===== src/rtl/nibble_serial_subtractor_if.sv =====
// rtl/nibble_serial_subtractor_if.sv - operand/result handshake bundle for nibble_serial_subtractor
//
// Purpose: groups the operand input channel (x, y, bin, in_valid/in_ready)
// and the result output channel (diff, bout, ovf, out_valid/out_ready).
// Optional macro: SUB_OVERFLOW_FLAG_EN adds the ovf signal.
// Modports:
//   master - producer of operands / consumer of results (e.g. testbench)
//   slave  - the subtractor itself
interface nibble_serial_subtractor_if #(
    parameter int WIDTH = 16
);
    logic [WIDTH-1:0] x;
    logic [WIDTH-1:0] y;
    logic             bin;
    logic             in_valid;
    logic             in_ready;
    logic [WIDTH-1:0] diff;
    logic             bout;
    logic             out_valid;
    logic             out_ready;
`ifdef SUB_OVERFLOW_FLAG_EN
    logic             ovf;

    modport master (
        output x, y, bin, in_valid, out_ready,
        input  in_ready, diff, bout, out_valid, ovf
    );
    modport slave (
        input  x, y, bin, in_valid, out_ready,
        output in_ready, diff, bout, out_valid, ovf
    );
`else
    modport master (
        output x, y, bin, in_valid, out_ready,
        input  in_ready, diff, bout, out_valid
    );
    modport slave (
        input  x, y, bin, in_valid, out_ready,
        output in_ready, diff, bout, out_valid
    );
`endif
endinterface


===== src/rtl/nibble_serial_subtractor.sv =====
// rtl/nibble_serial_subtractor.sv - digit-serial subtractor, diff = x - y - bin
//
// Purpose: computes x - y - bin one DIGIT-bit slice per clock, LSB slice
// first, with the borrow registered between slices. One operation in flight.
// Optional macro: SUB_OVERFLOW_FLAG_EN enables the signed overflow flag ovf.
// Ports:
//   clk   - sole clock, rising edge
//   reset - synchronous, active-high
//   s     - nibble_serial_subtractor_if.slave: x, y, bin, in_valid, in_ready,
//           diff, bout, out_valid, out_ready (and ovf when enabled)
module nibble_serial_subtractor #(
    parameter int WIDTH = 16,
    parameter int DIGIT = 4
) (
    input  logic                        clk,
    input  logic                        reset,
    nibble_serial_subtractor_if.slave   s
);
    localparam int STEPS = WIDTH / DIGIT;
    localparam int CW    = (STEPS > 1) ? $clog2(STEPS) : 1;

    typedef enum logic [1:0] {
        S_IDLE = 2'd0,
        S_CALC = 2'd1,
        S_DONE = 2'd2
    } state_t;

    state_t           r_state;
    logic [CW-1:0]    r_count;
    logic             r_borrow;
    logic [WIDTH-1:0] r_x;
    logic [WIDTH-1:0] r_y;
    logic [WIDTH-1:0] r_diff;
    logic             r_bout;
    logic             r_in_ready;
    logic             r_out_valid;

    logic [31:0]      w_base;
    logic [DIGIT-1:0] w_xs;
    logic [DIGIT-1:0] w_ys;
    logic [DIGIT:0]   w_sub;
    logic             w_last;

    // Current slice and its DIGIT+1-bit difference; the top bit is the borrow.
    assign w_base = 32'(r_count) * 32'(DIGIT);
    assign w_xs   = r_x[w_base +: DIGIT];
    assign w_ys   = r_y[w_base +: DIGIT];
    assign w_sub  = {1'b0, w_xs} - {1'b0, w_ys} - {{DIGIT{1'b0}}, r_borrow};
    assign w_last = (r_count == CW'(STEPS - 1));

`ifdef SUB_OVERFLOW_FLAG_EN
    logic r_ovf;
    assign s.ovf = r_ovf;
`endif

    always_ff @(posedge clk) begin
        if (reset) begin
            r_state     <= S_IDLE;
            r_count     <= '0;
            r_borrow    <= 1'b0;
            r_x         <= '0;
            r_y         <= '0;
            r_diff      <= '0;
            r_bout      <= 1'b0;
            r_in_ready  <= 1'b1;
            r_out_valid <= 1'b0;
`ifdef SUB_OVERFLOW_FLAG_EN
            r_ovf       <= 1'b0;
`endif
        end else begin
            case (r_state)
                S_IDLE: begin
                    if (s.in_valid && r_in_ready) begin
                        r_x        <= s.x;
                        r_y        <= s.y;
                        r_borrow   <= s.bin;
                        r_count    <= '0;
                        r_diff     <= '0;
                        r_in_ready <= 1'b0;
                        r_state    <= S_CALC;
                    end
                end
                S_CALC: begin
                    r_diff[w_base +: DIGIT] <= w_sub[DIGIT-1:0];
                    r_borrow                <= w_sub[DIGIT];
                    r_count                 <= r_count + 1'b1;
                    if (w_last) begin
                        r_bout      <= w_sub[DIGIT];
                        r_out_valid <= 1'b1;
                        r_state     <= S_DONE;
`ifdef SUB_OVERFLOW_FLAG_EN
                        // The top slice being written now carries the final diff MSB.
                        r_ovf <= (r_x[WIDTH-1] != r_y[WIDTH-1]) &&
                                 (w_sub[DIGIT-1] != r_x[WIDTH-1]);
`endif
                    end
                end
                S_DONE: begin
                    if (r_out_valid && s.out_ready) begin
                        r_out_valid <= 1'b0;
                        r_in_ready  <= 1'b1;
                        r_state     <= S_IDLE;
                    end
                end
                default: begin
                    r_state     <= S_IDLE;
                    r_in_ready  <= 1'b1;
                    r_out_valid <= 1'b0;
                end
            endcase
        end
    end

    assign s.in_ready  = r_in_ready;
    assign s.out_valid = r_out_valid;
    assign s.diff      = r_diff;
    assign s.bout      = r_bout;
endmodule


===== src/flat_wrapper.sv =====
// flat-port wrapper written by rule: the top's interface ports become plain ports
module nibble_serial_subtractor_flat 
#(
    parameter int WIDTH = 16,
    parameter int DIGIT = 4
)
  (clk, reset, s_x, s_y, s_bin, s_in_valid, s_out_ready, s_in_ready, s_diff, s_bout, s_out_valid);
  nibble_serial_subtractor_if #(.WIDTH(WIDTH)) s_i ();
  input  logic clk;
  input  logic reset;
  input wire logic [$bits(s_i.x)-1:0] s_x;
  input wire logic [$bits(s_i.y)-1:0] s_y;
  input wire logic [$bits(s_i.bin)-1:0] s_bin;
  input wire logic [$bits(s_i.in_valid)-1:0] s_in_valid;
  input wire logic [$bits(s_i.out_ready)-1:0] s_out_ready;
  output wire logic [$bits(s_i.in_ready)-1:0] s_in_ready;
  output wire logic [$bits(s_i.diff)-1:0] s_diff;
  output wire logic [$bits(s_i.bout)-1:0] s_bout;
  output wire logic [$bits(s_i.out_valid)-1:0] s_out_valid;
  assign s_i.x = s_x;
  assign s_i.y = s_y;
  assign s_i.bin = s_bin;
  assign s_i.in_valid = s_in_valid;
  assign s_i.out_ready = s_out_ready;
  assign s_in_ready = s_i.in_ready;
  assign s_diff = s_i.diff;
  assign s_bout = s_i.bout;
  assign s_out_valid = s_i.out_valid;
  nibble_serial_subtractor #(.WIDTH(WIDTH), .DIGIT(DIGIT)) u_core (.clk(clk), .reset(reset), .s(s_i));
endmodule

===== config.mk =====
export PLATFORM = ihp-sg13g2
export DESIGN_NAME = nibble_serial_subtractor_flat
export DESIGN_NICKNAME = d
export VERILOG_FILES = /design/src/rtl/nibble_serial_subtractor_if.sv /design/src/rtl/nibble_serial_subtractor.sv /design/src/flat_wrapper.sv
export SDC_FILE = /design/constraint.sdc
export NUM_CORES = 1
export LEC_CHECK = 0
export ABC_AREA = 1
export CAP_MARGIN = 20
export CELL_PAD_IN_SITES_DETAIL_PLACEMENT = 1
export CELL_PAD_IN_SITES_GLOBAL_PLACEMENT = 1
export CORE_ASPECT_RATIO = 0.7
export CORE_UTILIZATION = 52
export CTS_CLUSTER_SIZE = 6
export DETAILED_ROUTE_END_ITERATION = 8
export DONT_BUFFER_PORTS = 1
export PLACE_DENSITY_LB_ADDON = 0.1
export SLEW_MARGIN = 30
export SYNTH_ARGS = -nofsm -noshare
export SYNTH_HDL_FRONTEND = slang
export SYNTH_SLANG_ARGS = --single-unit

===== constraint.sdc =====
create_clock -name clk -period 2.35 [get_ports clk]
set_clock_uncertainty 0.1 [all_clocks]
set_input_delay 0.47 -clock clk [delete_from_list [all_inputs] [get_ports clk]]
set_output_delay 0.47 -clock clk [all_outputs]
set_load 0.05 [all_outputs]

# Yosys cells after proc, flatten, opt, wreduce, memory -nomap -nowiden
# Index checks and enable logic that the tools add are counted.
[word_totals]
register_bits = 56
inputBits = 37
output_inout_bits = 19
[classes]
n_addsub = 4
eq_ne = 6
shifts = 4
n_mux = 17
n_bitwise = 2
reduce_logical = 10
[op_table]
columns = ["op", "count"]
rows = [
  ["$neg 4->34", 1],
  ["$shift 4x34->16 const A", 1],
  ["$shiftx 4x34->16", 1],
  ["$pmux 16 s2", 1],
  ["$shiftx 16x5->4", 2],
  ["$bwmux 16", 1],
  ["$mux 16", 1],
  ["$reduce_and 3->1", 3],
  ["$mux 2", 4],
  ["$ne 2x1->1 const B", 3],
  ["$pmux 1 s3", 2],
  ["$pmux 2 s3", 1],
  ["$reduce_and 2->1", 3],
  ["$mux 1", 5],
  ["$sub 4x4->5", 1],
  ["$sub 5x1->5", 1],
  ["$eq 2x2->1 const B", 2],
  ["$pmux 2 s2", 1],
  ["$add 2x1->2 const B", 1],
  ["$eq 2x1->1 const B", 1],
  ["$logic_and 1x1->1", 2],
  ["$logic_not 2->1", 1],
  ["$not 1->1", 2],
  ["$pmux 1 s2", 1],
  ["$reduce_bool 2->1", 1],
]

# Longest topological paths before layout
# Gate-level depths: netlist of the first run.
[logic_depth]
ltp_word = 6
depth_mapped = 15

# Least setup slack after synthesis of the first run
# OpenSTA, ideal clock, no wires.
[synth_timing]
path_type = "input port to flip-flop"
start = "input port s_in_valid"
end = "register u_core.r_y[6]"
setup_ns = 0.124
arrival_ns = 1.190
required_time_ns = 2.126
path_slack_ns = 0.936
stages = 7
n_path_buf = 3
path_cell_list = "nand2_1 -> nor2b_1 -> buf_1 -> buf_1 -> buf_1 -> o21ai_1 -> a21oi_1"
[synth_via]
elab_chain_len = 2
[synth_rtl]
columns = ["element", "line", "text"]
rows = [
  ["start: declaration", "flat_wrapper.sv:14", "input wire logic [$bits(s_i.in_valid)-1:0] s_in_valid;"],
  ["$logic_and 1x1->1", "nibble_serial_subtractor.sv:73", "if (s.in_valid && r_in_ready) begin"],
  ["$reduce_and 2->1 (no line)", "-", ""],
  ["end signal: assignment", "nibble_serial_subtractor.sv:75", "r_y <= s.y;"],
  ["end: declaration", "nibble_serial_subtractor.sv:32", "logic [WIDTH-1:0] r_y;"],
]
# Every way passes these cells.
# A chain may end at the register's enable or synchronous reset.

# Worst setup path after layout of the first run
[layout_timing]
start = "register u_core.r_count[0]"
end = "register u_core.r_diff[3], in the netlist u_core.s.diff[3]"
[layout_via]
elab_chain_len = 6
word_cells_on_any_way = 9
[layout_rtl]
columns = ["element", "line", "text"]
rows = [
  ["start: declaration", "nibble_serial_subtractor.sv:29", "logic [CW-1:0] r_count;"],
  ["start signal: assignment", "nibble_serial_subtractor.sv:86", "r_count <= r_count + 1'b1;"],
  ["$shiftx 16x5->4, on equally long branches", "nibble_serial_subtractor.sv:46, nibble_serial_subtractor.sv:47", ""],
  ["$sub 4x4->5", "nibble_serial_subtractor.sv:48", "assign w_sub = {1'b0, w_xs} - {1'b0, w_ys} - {{DIGIT{1'b0}}, r_borrow};"],
  ["$sub 5x1->5", "nibble_serial_subtractor.sv:48", ""],
  ["$shiftx 4x34->16", "nibble_serial_subtractor.sv:84", "r_diff[w_base +: DIGIT] <= w_sub[DIGIT-1:0];"],
  ["$bwmux 16 *", "nibble_serial_subtractor.sv:84", ""],
  ["$pmux 16 s2 *", "nibble_serial_subtractor.sv:71", "case (r_state)"],
  ["end signal: indexed assignment", "nibble_serial_subtractor.sv:84", ""],
  ["end: declaration", "nibble_serial_subtractor.sv:33", "logic [WIDTH-1:0] r_diff;"],
]
# Mark *: on every way between the ends. The rest lies on a longest branch, timed or not.

==> results of run 1 <==
where the power goes:
| part | internal [mW] | total [mW] | switching, mW |
|---|---|---|---|
| combinational | 0.0854 | 0.269 | 0.184 |
| clock | 0.141 | 0.332 | 0.191 |
| sequential | 1.38 | 1.43 | 0.0474 |
| total | 1.61 | 2.03 | 0.422 |
layer usage:
metal | global-route usage [%] | vias up | part of all wire [%]
Metal4 | 0 | 2 | 0.92
Metal5 | 0 | - | 0.15
Metal1 | - | 1230 | -
Metal3 | 12.4 | 20 | 45
Metal2 | 19.6 | 1013 | 54
state kept, by name, summed over array words and instances (netlist names):
signal	cells
u_core.s.diff	16
u_core.r_y	16
u_core.s.in_ready	1
u_core.r_count	2
u_core.s.bout	1
u_core.s.out_valid	1
u_core.r_state	2
u_core.r_borrow	1
u_core.r_x	16
logic make-up (layout without fill, tap and decap cells):
group | Yosys count | after routing | share of synthesized area (%)
other | 1 | 56 | 0.140
AND/OR/NAND/NOR | 115 | 115 | 18.8
buffers and inverters | 69 | 81 | 8.67
XOR/XNOR | 3 | 3 | 0.843
AO/OA/AOI/OAI | 101 | 101 | 18.5
flip-flops | 56 | 56 | 53.1
synthesized netlist by cell type (3+ instances only):
| cell | count |
|---|---|
| dfrbpq_1 | 56 |
| nand2_1 | 55 |
| inv_1 | 53 |
| a21oi_1 | 47 |
| o21ai_1 | 46 |
| nor2_1 | 20 |
| nand3_1 | 12 |
| buf_1 | 11 |
| nand2_2 | 9 |
| a21oi_2 | 6 |
| nor2_2 | 4 |
| nor2b_1 | 4 |
| nor3_1 | 3 |
| xnor2_1 | 3 |
critical path: stages (launching register included):
cell	delay, ns
dfrbpq_1	0.23
buf_1	0.20
nor2_2	0.11
inv_1	0.11
nor2_1	0.06
nor3_1	0.16
inv_1	0.09
nand2b_2	0.04
nand3_1	0.08
nand2_2	0.06
nand3_1	0.13
nand2_2	0.09
nand2_1	0.08
a21oi_2	0.07
layout make-up:
cell class	instances	share of cell area [%]
tie	56	7.16
sequential	56	48.3
timing repair buffer	16	2.04
multi-input combinational	219	34.7
inverter	56	5.53
clock buffer	9	2.30
path summary, 6_finish.rpt:
check	end	cells after the start
hold reg to reg	u_core.r_y[15]	2
hold / removal	u_core.s.diff[11]	1
setup reg to reg	u_core.s.diff[3]	13
setup / recovery	u_core.s.diff[3]	13
metrics by stage:
step                util (%)  cell area (sq um)  hold WS [ns]  power [mW]  instances
floorplan                  -               5570         0.169        1.65        400
global placement        59.0               5550         0.185        1.70        403
detailed placement      59.0               5550         0.190        1.71        403
CTS                     60.3               5680         0.171        2.04        412
global route            60.3               5680         0.151        2.12        412
finish                  60.3               5680         0.178        2.03        412
==> summary.txt, run 1 <==
Metal4 WL: 91 um
Fin crit share: 74.1%
Status: complete, no violations
Antenna Cells: 0
Synth top area share: 53.1%
Number of global-route vias before repair: 2,502
Critical path required time: 2.36 ns
Mapped Cells: 345
HP Class: input port to flip-flop
Mean routed wirelength per cell: 23.9 um
Die Span X: 154 um
Final setup TNS: 0 ns
P_leak: 211 nW
Vias: 2,265
Final min period: 1.74 ns
Post-CTS Setup Bufs: 0
Synth-to-layout area growth: 9.90%
Final count of pins violating max slew: 0
Worst Setup End Kind: flip-flop
Cell area after synthesis: 5170 sq um
Detailed Route WL: 9860 um
Metal2 wire length: 5310 um
Post-synth cell types: 26
Port Buf Inserts: 0
Pre-Repair DR Iteration Count: 4
Area occupied by multi-input gates: 1970 sq um
Root Buffer: buf_4
Peak supply drop: 4.82 mV
Initial antenna violation count: 0
Tap Count: 0
Num ports: 56
Top post-synthesis cells by area: dfrbpq_1, a21oi_1, o21ai_1
Sequential-to-total area share from yosys stat: 53.1%
Cts bufs inserted: 9
Worst Tran Pin Value: 0.258 ns
GRT Util Overall: 7.77%
# DRC: 0
CP startpoint kind: flip-flop
Number of synthesized register bits: 56
# hold bufs at CTS: 0
Starting Density: 54.9%
Vias per cell: 5.50
Mean post-synth cell area: 15.0 sq um
Insertion delay to the later sink of the worst-skew pair: 0.24 ns
Hold path start: reset
Slew HR: 89.7%
Hold Fails Final Rpt: 0
Core Area: 9410 sq um
Sequential cell area: 2740 sq um
Setup crit start: u_core.r_count[0]
Crit Path Max Fanout: 7
Maximum clock insertion buffer count: 2
# rows: 21
Share of cells above drive strength 1: 8.98%
Die ar.: 18,300 sq um
RR Startpoint: u_core.r_count[0]
FF-to-FF setup slack: 0.61 ns
Metal3 WL: 4440 um
Largest area contributor in the netlist: dfrbpq_1
Max_cap viols: 0
HPWL after DPL: 8110 um
# setup viols final: 0
CTS tree: built
Syn. warnings: 1
Setup CP Type: flip-flop to flip-flop
# resized after CTS: 0
Die height: 118 um
First-pass GRT wire length: 15,900 um
Place WS: 0.577 ns
Max-fanout violation count: 0
Most frequent cells in the layout: dfrbpq_1, tiehi, nand2_1
Critical path arrival: 1.76 ns
Setup WS post-layout: 0.608 ns
Sink Count: 56
Final Wtd Congestion: 0.477
Unrepaired setup endpoints after global routing: no
H-Tree Depth: 3
Ys flop type: dfrbpq_1
Layout fillers: 656
Grt ovf: 0
Pwr dens: 357 nW/um^2
Fmax: 0.574 GHz
Pin count of the biggest net entering global routing: 20
Antenna-violating nets left: 0
Fin nets: 451
Initial DRC Count: 54
Reg clk slew, reported paths: 0.05 ns
Note: power is estimated with default switching activity, not from simulation.
==> run 2: changes to the inputs <==
--- a/config.mk
+++ b/config.mk
@@ -10,7 +10,7 @@
 export CELL_PAD_IN_SITES_DETAIL_PLACEMENT = 1
 export CELL_PAD_IN_SITES_GLOBAL_PLACEMENT = 1
 export CORE_ASPECT_RATIO = 0.7
-export CORE_UTILIZATION = 52
+export CORE_UTILIZATION = 43
 export CTS_CLUSTER_SIZE = 6
 export DETAILED_ROUTE_END_ITERATION = 8
 export DONT_BUFFER_PORTS = 1
==> constraint.sdc (replaced) <==
create_clock -name clk -period 1.45 [get_ports clk]
set_clock_uncertainty 0.1 [all_clocks]
set_input_delay 0.29 -clock clk [delete_from_list [all_inputs] [get_ports clk]]
set_output_delay 0.29 -clock clk [all_outputs]
set_load 0.05 [all_outputs]
==> run 2 against run 1 <==
  * Non-clock buffer count increased by 49
  * Die area increased by 15%
  * First-iteration DRC count increased by 110%
  * Clock power increased by 67%
  * Register-to-register slack got worse by 0.70 ns
  * Sequential power increased by 62%
  * The run now ends with hold timing, setup timing unresolved
==> summary.txt, run 2 (synthesized netlist as in run 1, its figures left out) <==
Status: complete, but fails checks (was complete, no violations)
Failing checks: hold timing, setup timing
Maximum clock insertion buffer count: 2 (unchanged)
GRT Util Overall: 7.29% (was 7.77%)
Pwr dens: 556 nW/um^2 (was 357 nW/um^2)
Crit Path Max Fanout: 7 (unchanged)
Synth-to-layout area growth: 19.8% (was 9.90%)
Crit path max-delay family: simple AND/OR/NAND/NOR gates (unchanged)
Share of cells above drive strength 1: 15.8% (was 8.98%)
Commonest non-fill, non-tap cell in the layout: tiehi
HP Class: input port to flip-flop (unchanged)
Cell internal pwr: 2.69 mW (was 1.61 mW)
Mean routed wirelength per cell: 24.0 um (was 23.9 um)
Setup CP Type: flip-flop to flip-flop (unchanged)
Critical path required time: 1.47 ns (was 2.36 ns)
Critical path arrival: 1.56 ns (was 1.76 ns)
CP startpoint kind: flip-flop (unchanged)
Post-Layout Inst Area: 6190 sq um (was 5680 sq um)
Layout fillers: 816 (was 656)
Cts bufs inserted: 9 (unchanged)
Overall power: 3.44 mW (was 2.03 mW)
Sw Share: 21.9% (was 20.8%)
Reg clk slew, reported paths: 0.05 ns (about the same)
GRT Metal3 Usage: 11.0% (was 12.4%)
Seq pwr share: 67.1% (was 70.4%)
Port Buf Inserts: 0 (unchanged)
First-pass GRT wire length: 17,100 um (was 15,900 um)
Most used cell, CP: nand2_2
Number of global-route vias before repair: 2,625 (was 2,502)
# setup viols final: 14 (was 0)
Fin crit share: 106% (was 74.1%)
Tap Count: 0 (unchanged)
Core Area: 11,400 sq um (was 9410 sq um)
Die Span X: 166 um (was 154 um)
Sink Count: 56 (unchanged)
Final setup TNS: -1.00 ns (was 0 ns)
Vias: 2,431 (was 2,265)
Grt ovf: 0 (unchanged)
Final count of pins violating max slew: 0 (unchanged)
Critical Path Sink: u_core.s.diff[10] (was u_core.s.diff[3])
Dpl cells: 434 (was 403)
Crit path depth: 12 (was 13)
FF-to-FF setup slack: -0.09 ns (was 0.61 ns)
Worst Setup End Kind: flip-flop (unchanged)
Metal2 Use GR: 19.3% (was 19.6%)
Starting Density: 45.5% (was 54.9%)
Max_cap viols: 0 (unchanged)
Non-filler cells, final: 461 (was 412)
HPWL after DPL: 8690 um (was 8110 um)
Die ar.: 21,000 sq um (was 18,300 sq um)
Global routing's busiest layer: Metal2 (unchanged)
Setup WS post-layout: -0.0904 ns (was 0.608 ns)
Peak supply drop: 27.0 mV (was 4.82 mV)
Die height: 127 um (was 118 um)
Place WS: -0.134 ns (was 0.577 ns)
Pin count of the biggest net entering global routing: 20 (unchanged)
Fin nets: 500 (was 451)
Worst path max stage delay: 0.25 ns (was 0.23 ns)
Detailed Route WL: 11,000 um (was 9860 um)
Antenna Cells: 0 (unchanged)
Comb pwr share: 16.8% (was 13.3%)
Final core occ: 54.6% (was 60.3%)
Worst Tran Pin Value: 0.255 ns (was 0.258 ns)
Num ports: 56 (unchanged)
Hold Fails Final Rpt: 6 (was 0)
RR Startpoint: u_core.r_count[0] (unchanged)
Critical path's slowest cell: dfrbpq_2 (was dfrbpq_1)
Final Wtd Congestion: 0.475 (was 0.477)
Fmax: 0.649 GHz (was 0.574 GHz)
# hold bufs at CTS: 2 (was 0)
Insertion delay to the later sink of the worst-skew pair: 0.24 ns (about the same)
Placed Area: 5790 sq um (was 5550 sq um)
Clk pwr share: 16.1% (was 16.4%)
Critical path, cell by cell: nand2_2 -> nor2_2 -> nor2_2 -> nand2_2 -> nand2_2 -> a21oi_2 -> nand2_2 -> a21oi_2 -> xnor2_1 -> buf_2 -> nand2_2 -> a21oi_1 (was buf_1 -> nor2_2 -> inv_1 -> nor2_1 -> nor3_1 -> inv_1 -> nand2b_2 -> nand3_1 -> nand2_2 -> nand3_1 -> nand2_2 -> nand2_1 -> a21oi_2)
Unrepaired setup endpoints after global routing: yes (was no)
Reg-to-reg endpoint: u_core.s.diff[10] (was u_core.s.diff[3])
# rows: 23 (was 21)
NetSw: 754 uW (was 422 uW)
Initial DRC Count: 114 (was 54)
Setup crit start: u_core.r_count[0] (unchanged)
GR Util Metal4: 0% (unchanged)
Reg2Reg Depth: 12 (was 13)
P_leak: 297 nW (was 211 nW)
Root Buffer: buf_4 (unchanged)
Pre-Repair DR Iteration Count: 4 (unchanged)
# DRC: 0 (unchanged)
Slew HR: 89.8% (was 89.7%)
Buf+Inv Stages, Crit Path: 1 (was 3)
Antenna-violating nets left: 0 (unchanged)
Initial antenna violation count: 0 (unchanged)
CTS tree: built (unchanged)
Max-fanout violation count: 0 (unchanged)
Worst hold slack: -0.00579 ns (was 0.178 ns)
Most frequent cells in the layout: tiehi, dfrbpq_1, inv_1, buf_1, nand2_1 (was dfrbpq_1, tiehi, nand2_1)
H-Tree Depth: 3 (unchanged)
Vias per cell: 5.27 (was 5.50)
Final min period: 1.54 ns (was 1.74 ns)
==> run 2: cell count changes in the layout (fill, tap and decap cells not counted), sizes merged <==
cell	delta
buf	+47
dlygate4sd3	+2
==> run 2: power by group through the flow <==
stage	sequential, mW	clock [mW]	combinational [mW]
floorplan	2.33	0	0.346
global placement	2.34	0	0.491
detailed placement	2.34	0	0.507
CTS	2.31	0.574	0.543
global route	2.32	0.630	0.647
finish	2.31	0.553	0.578
==> run 2: timing repair <==
| action | CTS | global route |
|---|---|---|
| setup buffers | 9 | 10 |
| pin swaps | 2 | 9 |
| endpoints found under the hold margin | 12 | 13 |
| gates resized for setup | 12 | 18 |
| setup endpoints to repair | 14 | 20 |
==> run 2: worst min-delay path by stage <==
stage	end	slack [ns]	startpoint	cells past startpoint
2_1_floorplan	u_core.r_x[12]	0.17	u_core.r_x[12]	2
3_3_place_gp	u_core.r_y[12]	0.19	u_core.r_y[12]	2
3_5_place_dp	u_core.r_y[15]	0.19	u_core.r_y[15]	2
4_1_cts	u_core.s.diff[11]	-0.01	reset	1
5_1_grt	u_core.s.diff[11]	-0.03	reset	1
6_report	u_core.s.diff[11]	-0.006	reset	1
==> run 2: final cells by class <==
type / count / area, sq um / area share [%]
Sequential cell: 56 / 2750 / 44.4
Multi-Input combinational cell: 219 / 2050 / 33.2
Timing Repair Buffer: 65 / 537 / 8.67
Tie cell: 56 / 406 / 6.56
Inverter: 56 / 318 / 5.13
Clock buffer: 9 / 131 / 2.11
==> run 2: routing by layer <==
| metal | vias to the layer above | wire length [um] |
|---|---|---|
| Metal3 | 20 | 4850 |
| Metal5 | - | 0 |
| Metal4 | 0 | 115 |
| Metal2 | 1081 | 6080 |
| Metal1 | 1330 | - |
==> run 3: changes to the inputs <==
--- a/config.mk
+++ b/config.mk
@@ -6,14 +6,15 @@
 export NUM_CORES = 1
 export LEC_CHECK = 0
 export ABC_AREA = 1
+export BUFFER_PORTS_ARGS = -buffer_cell sg13g2_buf_2
 export CAP_MARGIN = 20
 export CELL_PAD_IN_SITES_DETAIL_PLACEMENT = 1
 export CELL_PAD_IN_SITES_GLOBAL_PLACEMENT = 1
 export CORE_ASPECT_RATIO = 0.7
-export CORE_UTILIZATION = 43
+export CORE_UTILIZATION = 39
 export CTS_CLUSTER_SIZE = 6
 export DETAILED_ROUTE_END_ITERATION = 8
-export DONT_BUFFER_PORTS = 1
+export MAX_ROUTING_LAYER = Metal4
 export PLACE_DENSITY_LB_ADDON = 0.1
 export SLEW_MARGIN = 30
 export SYNTH_ARGS = -nofsm -noshare
==> run 3 against run 2 <==
  * The flow finishes with violations (setup timing)
  * Wire length grew 3.0%
  * Die area up 7.7%
  * Sequential cell count unchanged
  * Register-to-register slack worse by 0.03 ns
  * Worst hold slack better by 0.12 ns
  * Global-route usage is 2.5 points higher
  * Design area is 9.5% higher
  * Non-clock buffer count is 61 higher
==> summary.txt, run 3 (synthesized netlist as in run 1, its figures left out) <==
Critical path required time: 1.47 ns (about the same)
Worst hold slack: 0.111 ns (was -0.00579 ns)
Final setup TNS: -1.14 ns (was -1.00 ns)
Die Span X: 173 um (was 166 um)
Failing checks: setup timing (was hold timing, setup timing)
Hold Fails Final Rpt: 0 (was 6)
CP startpoint kind: flip-flop (unchanged)
RR Startpoint: u_core.r_count[0] (unchanged)
Reg-to-reg endpoint: u_core.s.diff[6] (was u_core.s.diff[10])
Worst Tran Pin Value: 0.268 ns (was 0.255 ns)
Max-fanout violation count: 0 (unchanged)
# hold bufs at CTS: 0 (was 2)
Fin crit share: 108% (was 106%)
Starting Density: 39.8% (was 45.5%)
Post-Layout Inst Area: 6780 sq um (was 6190 sq um)
Peak supply drop: 8.24 mV (was 27.0 mV)
Core Area: 13,000 sq um (was 11,400 sq um)
Sink Count: 56 (unchanged)
Root Buffer: buf_4 (unchanged)
Reg2Reg Depth: 12 (unchanged)
Critical path arrival: 1.59 ns (was 1.56 ns)
Initial antenna violation count: 0 (unchanged)
Pin count of the biggest net entering global routing: 9 (was 20)
Place WS: -0.243 ns (was -0.134 ns)
Num ports: 56 (unchanged)
Most frequent cells in the layout: buf_2, buf_1, tiehi (was tiehi, dfrbpq_1, inv_1, buf_1, nand2_1)
# DRC: 0 (unchanged)
Maximum clock insertion buffer count: 2 (unchanged)
HPWL after DPL: 9160 um (was 8690 um)
Die ar.: 22,700 sq um (was 21,000 sq um)
Grt ovf: 0 (unchanged)
Cts bufs inserted: 9 (unchanged)
Vias: 2,631 (was 2,431)
H-Tree Depth: 3 (unchanged)
Antenna-violating nets left: 0 (unchanged)
NetSw: 793 uW (was 754 uW)
Final count of pins violating max slew: 0 (unchanged)
Insertion delay to the later sink of the worst-skew pair: 0.24 ns (about the same)
Pre-Repair DR Iteration Count: 4 (unchanged)
Fin nets: 561 (was 500)
Die height: 131 um (was 127 um)
Placed Area: 6370 sq um (was 5790 sq um)
Non-filler cells, final: 522 (was 461)
Setup WS post-layout: -0.121 ns (was -0.0904 ns)
Status: complete, but fails checks (unchanged)
HP Class: input port to flip-flop (unchanged)
Reg clk slew, reported paths: 0.05 ns (about the same)
Setup crit start: u_core.r_count[0] (unchanged)
Number of global-route vias before repair: 2,938 (was 2,625)
# rows: 25 (was 23)
Port Buf Inserts: 55 (was 0)
Tap Count: 0 (unchanged)
P_leak: 362 nW (was 297 nW)
Sw Share: 22.4% (was 21.9%)
Seq pwr share: 64.5% (was 67.1%)
GRT Util Overall: 9.75% (was 7.29%)
Final Wtd Congestion: 0.594 (was 0.475)
Commonest non-fill, non-tap cell in the layout: buf_2 (was tiehi)
Setup CP Type: flip-flop to flip-flop (unchanged)
Detailed Route WL: 11,400 um (was 11,000 um)
Vias per cell: 5.04 (was 5.27)
Slew HR: 89.3% (was 89.8%)
Mean routed wirelength per cell: 21.8 um (was 24.0 um)
Comb pwr share: 19.6% (was 16.8%)
Hold endpoint: u_core.r_x[14] (was u_core.s.diff[11])
Hold Path Stages: 3 (was 1)
Unrepaired setup endpoints after global routing: yes (unchanged)
Cell internal pwr: 2.74 mW (was 2.69 mW)
FF-to-FF setup slack: -0.12 ns (was -0.09 ns)
Initial DRC Count: 112 (was 114)
Synth-to-layout area growth: 31.3% (was 19.8%)
Max_cap viols: 0 (unchanged)
Fmax: 0.637 GHz (was 0.649 GHz)
# setup viols final: 14 (unchanged)
CTS tree: built (unchanged)
Hold path start: s_x[14] (was reset)
Crit Path Max Fanout: 7 (unchanged)
Pwr dens: 521 nW/um^2 (was 556 nW/um^2)
Antenna Cells: 0 (unchanged)
First-pass GRT wire length: 18,400 um (was 17,100 um)
Dpl cells: 495 (was 434)
Share of cells above drive strength 1: 26.8% (was 15.8%)
Worst Setup End Kind: flip-flop (unchanged)
Clk pwr share: 15.8% (was 16.1%)
Final min period: 1.57 ns (was 1.54 ns)
[run 3: metrics by stage]
| stage | utilization (%) | total power, mW |
|---|---|---|
| global route | 52.3 | 3.70 |
| floorplan | - | 2.67 |
| global placement | 49.1 | 2.89 |
| finish | 52.3 | 3.54 |
| CTS | 51.6 | 3.53 |
| detailed placement | 49.1 | 2.92 |
[run 3: critical path, cell delays in order, from the launching register on]
cell and delay [ns]:
dfrbpq_2 0.23, buf_2 0.09, nor2_2 0.14, buf_1 0.11, nand2_1 0.05, nand4_1 0.05
buf_2 0.09, nand2_2 0.06, a21oi_2 0.11, xnor2_1 0.13, buf_2 0.14, nand2_2 0.07
a21oi_2 0.07
[run 3: how the worst max path moves through the flow]
stage                       endpoint  slack (ns)  cells past startpoint
floorplan           u_core.s.diff[3]         0.1                     12
global placement    u_core.s.diff[3]       -0.14                     11
detailed placement  u_core.s.diff[6]       -0.24                     11
CTS                 u_core.s.diff[6]       -0.10                     11
global route         u_core.r_borrow       -0.21                     14
finish              u_core.s.diff[6]       -0.12                     12
[run 3: layout make-up]
class	count	area (sq um)
Inverter	56	325
Clock buffer	9	131
Fill cell	962	6190
Timing Repair Buffer	126	1100
Multi-Input combinational cell	219	2080
Sequential cell	56	2750
Tie cell	56	406
[run 3: power groups by stage]
stage | clock, mW | sequential (mW) | combinational, mW
final | 0.559 | 2.28 | 0.695
after global placement | 0 | 2.31 | 0.584
after global routing | 0.634 | 2.29 | 0.775
after detailed placement | 0 | 2.31 | 0.606
after CTS | 0.585 | 2.28 | 0.662
after floorplan | 0 | 2.33 | 0.346
[run 3: routing by layer]
metal | global-route usage, % | routed length (um)
Metal3 | 11.3 | 4950
Metal4 | 0 | 81
Metal2 | 17.6 | 6350
Metal5 | - | 0
[run 3: timing repair]
action,CTS,global route
endpoints found under the setup margin,18,14
setup buffers,15,6
resized for setup,21,19
cloned,0,0
pin swaps,11,21
